`src/rtl/genius_pkg.sv`:
```
// rtl/genius_pkg.sv - shared types and constants for the Genius/Simon datapath
package genius_pkg;

    // Default widths, shared with the FPGA sequence counter and the ROM
    localparam int P_DATA = 4;
    localparam int P_KEY  = 4;

    // One-hot key codes as stored in the sequence ROM
    localparam logic [3:0] KEY_GREEN  = 4'b0001;
    localparam logic [3:0] KEY_RED    = 4'b0010;
    localparam logic [3:0] KEY_BLUE   = 4'b0100;
    localparam logic [3:0] KEY_YELLOW = 4'b1000;

    typedef enum logic [2:0] {
        ST_IDLE,
        ST_WAIT_KEY,
        ST_CHECK,
        ST_WAIT_RELEASE,
        ST_DONE,
        ST_FAIL
    } seq_state_t;

endpackage

```
`src/rtl/key_press_detect.sv`:
```
// rtl/key_press_detect.sv - button synchronizer with press-edge detection
//
// Ports:
//   clk    system clock, rising edge
//   rst_n  asynchronous active-low reset
//   btn    raw button levels, asynchronous to clk, 1 = pressed
//   press  one-cycle pulse when any button goes from all-released to pressed
//   level  synchronized button levels (second sync stage)
module key_press_detect
    import genius_pkg::*;
#(
    parameter int p_key = P_KEY
) (
    input  logic             clk,
    input  logic             rst_n,
    input  logic [p_key-1:0] btn,
    output logic             press,
    output logic [p_key-1:0] level
);

    logic [p_key-1:0] s1;
    logic [p_key-1:0] s2;
    logic [p_key-1:0] s3;

    always_ff @(posedge clk or negedge rst_n) begin
        if (!rst_n) begin
            s1 <= '0;
            s2 <= '0;
            s3 <= '0;
        end else begin
            s1 <= btn;
            s2 <= s1;
            s3 <= s2;
        end
    end

    // A press is only recognised from a fully released keypad, so adding a
    // second finger to a held key never produces a new press.
    assign press = (s2 != '0) && (s3 == '0);
    assign level = s2;

endmodule

```
`config.mk`:
```
export PLATFORM = asap7
export DESIGN_NAME = key_press_detect
export DESIGN_NICKNAME = d
export VERILOG_FILES = /design/src/rtl/genius_pkg.sv /design/src/rtl/key_press_detect.sv
export SDC_FILE = /design/constraint.sdc
export NUM_CORES = 1
export LEC_CHECK = 0
export BUFFER_PORTS_ARGS = -buffer_cell BUFx3_ASAP7_75t_R
export CAP_MARGIN = 40
export CORE_AREA = 0.5 0.5 4.6 4.8
export CORNER = TC
export DETAILED_ROUTE_END_ITERATION = 6
export DIE_AREA = 0 0 5.1 5.3
export PLACE_DENSITY = 0.65
export SLEW_MARGIN = 20
export SYNTH_ARGS = -nofsm -noshare
export SYNTH_HDL_FRONTEND = slang
export SYNTH_SLANG_ARGS = --single-unit
```
`constraint.sdc`:
```
# times in ps, capacitances in fF
create_clock -name clk -period 225 [get_ports clk]
set_input_delay 33.75 -clock clk [delete_from_list [all_inputs] [get_ports clk]]
set_output_delay 33.75 -clock clk [all_outputs]
set_load 10 [all_outputs]
```
==> results of run 1 <==
==> metal layers <==
metal / GRT usage [%] / vias up / part of all wire, %
M1: - / 118 / -
M2: 4.62 / 176 / 23
M3: 10.0 / 19 / 60
M4: 2.83 / 4 / 12
M5: 3.00 / 0 / 2.7
M6: 0 / 0 / 0
M7: 0 / - / 0
==> per-stage QoR <==
stage | util (%) | std cells | cell area, sq um | total power (uW)
global placement | 46.0 | 76 | 7.55 | 68.0
detailed placement | 46.0 | 76 | 7.55 | 68.3
CTS | 50.7 | 85 | 8.31 | 118
floorplan | - | 36 | 5.80 | 62.8
finish | 51.1 | 86 | 8.38 | 117
global route | 51.1 | 86 | 8.38 | 121
==> power breakdown <==
part	internal (uW)	switching, uW
registers	52.5	1.39
clock network	28.4	20.0
logic	5.21	9.51
==> worst max-delay path by stage <==
| stage | depth (start not counted) | end | slack [ps] | start |
|---|---|---|---|---|
| after floorplan | 2 | press | 69 | s3[0] |
| after global placement | 3 | press | 59 | s3[1] |
| after detailed placement | 3 | press | 57 | s3[2] |
| after CTS | 3 | press | 7 | s3[2] |
| after global routing | 3 | press | 2 | s3[2] |
| final | 3 | press | 9 | s3[2] |
==> synthesized netlist by cell type (all sizes together) <==
library cell and n:
OA21 1, NAND2 2, AND4 1, DFFASRHQN 12, TIEHI 1, INV 8
==> worst max-delay path: stages (launching register included) <==
cell and delay [ps]:
DFFASRHQNx1 58, AND4x1 32, OA21x2 22, BUFx3 29
==> placed cells by master (no fill, tap or decap) <==
master       synthesis  layout
DFFASRHQNx1         12      12
TIEHIx1              1      12
BUFx3                0      10
BUFx2                0       9
INVx1                8       8
NAND2x1              2       2
AND4x1               1       1
OA21x2               1       1
BUFx8                0       1
==> cell type report <==
class | count | area [sq um] | share of cell area [%]
Timing Repair Buffer | 16 | 1.31 | 15.7
Inverter | 8 | 0.350 | 4.17
Tie cell | 12 | 0.525 | 6.26
Sequential cell | 12 | 4.55 | 54.3
Multi-Input combinational cell | 4 | 0.379 | 4.52
Clock buffer | 4 | 0.394 | 4.70
Tap cell | 30 | 0.875 | 10.4
==> flip-flops by register name, summed over array words and instances (netlist names) <==
name and count:
level 4, s1 4, s3 4
==> cells by family after synthesis <==
family | synth area share [%]
buffers and inverters | 6.58
AOI/OAI and AO/OA | 1.92
and+or+nand+nor | 5.21
other | 0.822
DFF | 85.5
==> metrics.md, run 1 <==
| Metric | Value |
|---|---|
| Status | complete, no violations |
| # DRC | 0 |
| H-tree depth | 1 |
| CTS Root Cell | BUFx2 |
| Hold crit path type | in2reg |
| Synth unique cells | 6 |
| Post-CTS resize count | 0 |
| Vias per cell | around 3.7 |
| WL M2 | between 15 and 20 um |
| Nets | between 60 and 70 |
| Fmax achieved | between 4000 and 5000 MHz |
| RSZ-0062 raised after global routing | no |
| Synthesis-to-layout area growth | 57.5% |
| Worst hold endpoint | s1[3] |
| Drt total wl | 75 um |
| Critical path launch point type | flip-flop |
| Lkg Pwr | 0.00466 uW |
| TritonCTS Buffers | 3 |
| Mapped Area | around 5.3 sq um |
| Gr ovfl total | 0 |
| MaxCap Viol Count | 0 |
| Pre-antenna DRT Iters | 1 |
| Yosys top cell by area | DFFASRHQNx1 |
| Port Buffers | 10 |
| Setup slack at placement | between 50 and 60 ps |
| M4 wire length | roughly 9 um |
| Core ar. | between 15 and 20 sq um |
| WHS Path Cells | 2 |
| Via count | about 320 |
| Period minus WS final | between 200 and 250 ps |
| Final period util | 95.9% |
| Share of cells above drive strength 1 | a little under two fifths |
| Final setup fails | 0 |
| DR iter-0 viols | 0 |
| Clock sinks | 12 |
| Worst Path Required | roughly 190 ps |
| TritonCTS clock tree | built |
| GP Congestion | 0.472 |
| HPWL after DPL | a little over 50 um |
| Worst hold slack | 7.70 ps |
| Wire per inst | 0.872 um |
| Hold buffer count at cts | 5 |
| Die height | between 5 and 6 um |
| VDD IR max | between 3 and 4 mV |
| Ys Warns | 1 |
| R2R Setup Slk | 123 ps |
| Final Hold Viols | 0 |
| P per Cell Area | around 14000 mW/mm^2 |
| Worst Path Max Fanout | 1 |
| I/O pin cnt | 11 |
| Hold wc startpoint | btn[3] |
| Clock Latency Late Sink | just over 40 ps |
| Syn_area_per_cell | between 0.2 and 0.25 sq um |
| M3 WL | between 40 and 50 um |
| Setup TNS | 0 ps |
| Reg2Reg Capture Point | s3[3] |
| Largest cells by area after synthesis | DFFASRHQNx1 (85%), INVx1 (6.6%), NAND2x1 (3.3%), AND4x1 (1.9%), OA21x2 (1.9%) |
| Rows | 15 |
| Global Route Usage Sum | 4.27% |
| CP arrival | approximately 180 ps |
| Full die area | 27.0 sq um |
| Chip width | about 5.1 um |
| Clk slew on worst S/H paths | about 22 ps |
| Clk buf depth | 2 |
| Seq/Total Area, Yosys | roughly 85% |
| DRT antenna net count | 0 |
| Final Skew | 2.88 ps |
| Worst r2r src | level[3] |
| First-pass GRT wire length | about 120 um |
| # fillers | between 90 and 100 |
| Slew margin rel. | roughly 89% |
| Worst setup EP type | primary output |
| Worst-Margin Slew | about 36 ps |
| Crit path kind | reg2out |
| Yosys top cell area share | 85.5% |
| Slew Limit Fails | 0 |
| FF+latch count, synth | 12 |
| Worst setup margin | ~9.2 ps |
| Largest net degree at the start of global routing | 13 |
| Gate count after technology mapping | 25 |
| Initial Util | roughly a third |
| Ant diodes | 0 |
| Cells on worst reg2reg path | 1 |
| Vias in the first global route | ~340 |
| Postcts setup bufs | 0 |
Note: power is estimated with default switching activity, not from simulation.
==> run 2: changes to the inputs <==
--- a/config.mk
+++ b/config.mk
@@ -11,6 +11,7 @@
 export CORNER = TC
 export DETAILED_ROUTE_END_ITERATION = 6
 export DIE_AREA = 0 0 5.1 5.3
+export MAX_ROUTING_LAYER = M5
 export PLACE_DENSITY = 0.65
 export SLEW_MARGIN = 20
 export SYNTH_ARGS = -nofsm -noshare
==> run 2 against run 1 <==
Power is 14% lower. Register-to-register slack barely moved. Critical path depth unchanged. Sequential share of layout area is 1.7 points higher. Sequential power is essentially flat. First-iteration DRC count is the same. Cell count fell by 2.3%. Combinational power decreased by 3%. Worst setup slack better by 3.2 ps. Global-route usage grew 0.16 points. Clock power fell by 34%.
==> metrics.md, run 2 (synthesis gave the netlist of run 1 again) <==
| Metric | Value |
|---|---|
| DRT antenna net count | 0 |
| MaxCap Viol Count | 0 |
| TritonCTS Buffers | 3 |
| Ant diodes | 0 |
| Clk buf depth | 2 |
| CTS Root Cell | BUFx2 |
| VDD IR max | between 2 and 3 mV |
| Core ar. | approximately 16 sq um |
| Vias per cell | 3.58 |
| Commonest non-fill, non-tap cells in the layout | DFFASRHQNx1 (12), TIEHIx1 (12), BUFx3 (10) |
| Clock Latency Late Sink | 39 ps |
| Port Buffers | 10 |
| Hold crit path type | in2async |
| CP arrival | between 150 and 200 ps |
| Final Skew | between 1.5 and 2 ps |
| Worst Path Max Fanout | 1 |
| Post-CTS resize count | 0 |
| RSZ-0062 raised after global routing | no |
| First-pass GRT wire length | approximately 100 um |
| Fmax achieved | approximately 4700 MHz |
| Placed Instance Area | 7.55 sq um |
| Via count | between 300 and 400 |
| TritonCTS clock tree | built |
| Nets | 62 |
| H-tree depth | 1 |
| Rows | 15 |
| Status | complete, no violations |
| Worst hold slack | 1.70 ps |
| Largest net degree at the start of global routing | 13 |
| # DRC | 0 |
| Chip width | approximately 5 um |
| Crit path kind | reg2out |
| Gr ovfl total | 0 |
| Lkg Pwr | approximately 0.0043 uW |
| Clock sinks | 12 |
| Slew margin rel. | about nine tenths |
| Placed Cells | between 70 and 80 |
| Setup TNS | 0 ps |
| Worst-Margin Slew | around 37 ps |
| R2R Setup Slk | around 120 ps |
| Synthesis-to-layout area growth | 52.9% |
| Die height | about 5.3 um |
| GP Congestion | approximately 0.49 |
| Initial Util | about a third |
| I/O pin cnt | 11 |
| Worst setup EP type | primary output |
| Final instance count without filler cells | 84 |
| Final Hold Viols | 0 |
| Final setup fails | 0 |
| Clk slew on worst S/H paths | about 20 ps |
| Wire per inst | between 0.7 and 0.8 um |
| P per Cell Area | 12300 mW/mm^2 |
| Design area | 8.14 sq um |
| Full die area | 27.0 sq um |
| Global Route Usage Sum | under 10% |
| Slew Limit Fails | 0 |
| Final period util | between 90% and 100% |
| Fin util | around half |
| # fillers | 92 |
| Worst Path Required | approximately 190 ps |
| DR iter-0 viols | 0 |
| Pre-antenna DRT Iters | 1 |
| Critical path launch point type | flip-flop |
| Share of cells above drive strength 1 | approximately a third |
| Period minus WS final | between 200 and 250 ps |
| Drt total wl | 61 um |
| Vias in the first global route | roughly 290 |
| Cells on worst reg2reg path | 1 |
| HPWL after DPL | ~46 um |
==> run 2: critical path, stage by stage (launching register included) <==
cell,delay [ps]
DFFASRHQNx1,56
AND4x1,32
OA21x2,22
BUFx3,29
==> run 2: worst paths after layout <==
path                            startpoint        to
max in group asynchronous            rst_n     s3[3]
worst max register to register    level[2]     s3[2]
worst min-delay path                 rst_n     s3[0]
worst max-delay path                 s3[0]     press
worst min register to register       s1[3]  level[3]
min in group clk                    btn[2]     s1[2]
==> run 2: power breakdown <==
group	internal (uW)	total, uW	switching [uW]
clock network	13.8	32.1	18.3
registers	52.6	54.0	1.36
logic	4.99	14.3	9.30
total	71.4	100	28.9
==> run 2: stage by stage <==
stage	total power [uW]	setup slack (ps)
6_report	100	12.4
5_1_grt	104	8.22
4_1_cts	101	10.6
3_5_place_dp	68.2	57.4
3_3_place_gp	68.0	57.8
2_1_floorplan	62.8	69.5
==> run 2: layout make-up <==
class | count | area, sq um | share of cell area, %
Inverter | 8 | 0.350 | 4.30
Multi-Input combinational cell | 4 | 0.379 | 4.66
Tie cell | 12 | 0.525 | 6.45
Tap cell | 30 | 0.875 | 10.8
Sequential cell | 12 | 4.55 | 55.9
Timing Repair Buffer | 15 | 1.24 | 15.2
Clock buffer | 3 | 0.219 | 2.69
==> run 2: timing repair <==
action,in CTS,in global routing
endpoints found under the hold margin,16,0
hold buffers,5,0
setup buffers,0,0
==> run 2: metal layers <==
metal	share of wire, %	wire (um)	global-route usage (%)	up-vias
M1	-	-	-	115
M3	49	30	6.85	17
M2	39	24	6.28	167
M6	0	0	-	0
M7	0	0	-	-
M5	0	0	1.50	0
M4	9.8	6	2.12	2
==> run 3: changes to the inputs <==
--- a/config.mk
+++ b/config.mk
@@ -13,6 +13,7 @@
 export DIE_AREA = 0 0 5.1 5.3
 export MAX_ROUTING_LAYER = M5
 export PLACE_DENSITY = 0.65
+export RECOVER_POWER = 100
 export SLEW_MARGIN = 20
 export SYNTH_ARGS = -nofsm -noshare
 export SYNTH_HDL_FRONTEND = slang
==> run 3 against run 2 <==
Final area down 1.6%. Critical path depth unchanged. Clock skew about the same. First-iteration DRC count stayed put. Critical endpoint unchanged.
==> metrics.md, run 3 (synthesis gave the netlist of run 1 again) <==
| Metric | Value |
|---|---|
| GP Congestion | 0.488 |
| Clk buf depth | 2 |
| Crit path kind | reg2out |
| Slew margin rel. | about 84% |
| TritonCTS clock tree | built |
| DR iter-0 viols | 0 |
| Slowest CP cell | DFFASRHQNx1 |
| VDD IR max | roughly 2.8 mV |
| Share of cells above drive strength 1 | a little over a third |
| Setup TNS | 0 ps |
| Final period util | a little over nine tenths |
| Hold crit path type | in2async |
| Nets | 62 |
| CP cell instances | AND4x1 -> OA21x2 -> BUFx3 |
| P per Cell Area | ~12000 mW/mm^2 |
| Postcts setup bufs | 0 |
| Vias in the first global route | between 200 and 300 |
| Vias per cell | roughly 3.6 |
| Final Skew | 1.86 ps |
| Largest net degree at the start of global routing | 13 |
| Drt total wl | 61 um |
| First-pass GRT wire length | about 100 um |
| Die height | around 5.3 um |
| Worst Path Max Fanout | 1 |
| Slew Limit Fails | 0 |
| Commonest non-fill, non-tap cells in the layout | BUFx2 (17), DFFASRHQNx1 (12), TIEHIx1 (12) |
| Core ar. | 16.4 sq um |
| Period minus WS final | about 210 ps |
| Design area | around 8 sq um |
| Gr ovfl total | 0 |
| Status | complete, no violations |
| TritonCTS Buffers | 3 |
| Worst setup EP type | primary output |
| Fmax achieved | 4700 MHz |
| Wire per inst | a little over 0.7 um |
| Pre-antenna DRT Iters | 1 |
| Lkg Pwr | ~0.004 uW |
| DRT antenna net count | 0 |
| Final setup fails | 0 |
| Clk slew on worst S/H paths | approximately 20 ps |
| Initial Util | 32.4% |
| Worst r2r src | level[2] |
| I/O pin cnt | 11 |
| Full die area | around 27 sq um |
| HPWL after DPL | ~46 um |
| RSZ-0062 raised after global routing | no |
| Critical path launch point type | flip-flop |
| Port Buffers | 10 |
| Worst Path Required | ~190 ps |
| Placed Instance Area | roughly 7.6 sq um |
| Most common cell after layout, fill and taps aside | BUFx2 |
| Synthesis-to-layout area growth | 50.4% |
| H-tree depth | 1 |
| Worst Setup SP | s3[0] |
| MaxCap Viol Count | 0 |
| R2R Setup Slk | around 120 ps |
| Worst-Margin Slew | ~52 ps |
| Clock sinks | 12 |
| # DRC | 0 |
| Max incr delay on CP | 56 ps |
| Rows | 15 |
| Chip width | roughly 5 um |
| Via count | 301 |
| CTS Root Cell | BUFx2 |
| Post-CTS resize count | 0 |
| Final Hold Viols | 0 |
| Global Route Usage Sum | roughly 4.4% |
| Ant diodes | 0 |
| CP arrival | around 180 ps |
| Clock Latency Late Sink | approximately 39 ps |
| Power Total | a little under 100 uW |
-- run 3: changes by cell type in the layout (fill, tap and decap cells not counted) --
cell,previous run,this run
BUFx2,8,17
BUFx3,10,1
-- run 3: metrics by stage --
stage | setup WS [ps] | std cells | hold WS, ps | utilization (%)
after CTS | 10.6 | 84 | 2.15 | 49.6
final | 12.4 | 84 | 6.54 | 48.8
after detailed placement | 57.4 | 76 | 33.4 | 46.0
after global routing | 8.22 | 84 | 7.62 | 48.8
after floorplan | 69.5 | 36 | 12.6 | -
after global placement | 57.8 | 76 | 33.0 | 46.0
-- run 3: worst max-delay path, delay by kind of cell (launching register included) --
family	cells	cell delay [ps]
AO/OA/AOI/OAI	1	22
AND/OR/NAND/NOR	1	32
flip-flops	1	56
buffers and inverters	1	29
-- run 3: final timing paths --
kind / end / cells after the start
min in group clk: s1[2] / 2
hold / removal: s3[0] / 2
hold reg to reg: level[3] / 1
max in group asynchronous: s3[3] / 2
setup reg to reg: s3[2] / 1
setup / recovery: press / 3
-- run 3: area by class of cell --
| class | count | area, sq um |
|---|---|---|
| multi-input combinational | 4 | 0.379 |
| inverter | 8 | 0.350 |
| tie | 12 | 0.525 |
| fill | 96 | 8.40 |
| timing repair buffer | 15 | 1.11 |
| tap | 30 | 0.875 |
| clock buffer | 3 | 0.219 |
| sequential | 12 | 4.55 |
-- run 3: report_power, final --
part           leakage, uW  switching [uW]  internal (uW)
sequential         0.00216            1.36           52.6
clock             0.000205            18.3           13.8
combinational      0.00167            9.21           4.05
total              0.00404            28.9           70.4
-- run 3: repair_timing --
action                                  CTS  global route
endpoints found under the setup margin    0             0
hold buffers                              5             0
hold endpoints to repair                 16             0
-- run 3: metal layers --
metal	wire, um	GRT usage, %
M7	0	-
M6	0	-
M5	0	1.50
M4	6	2.12
M3	30	6.85
M2	24	6.28
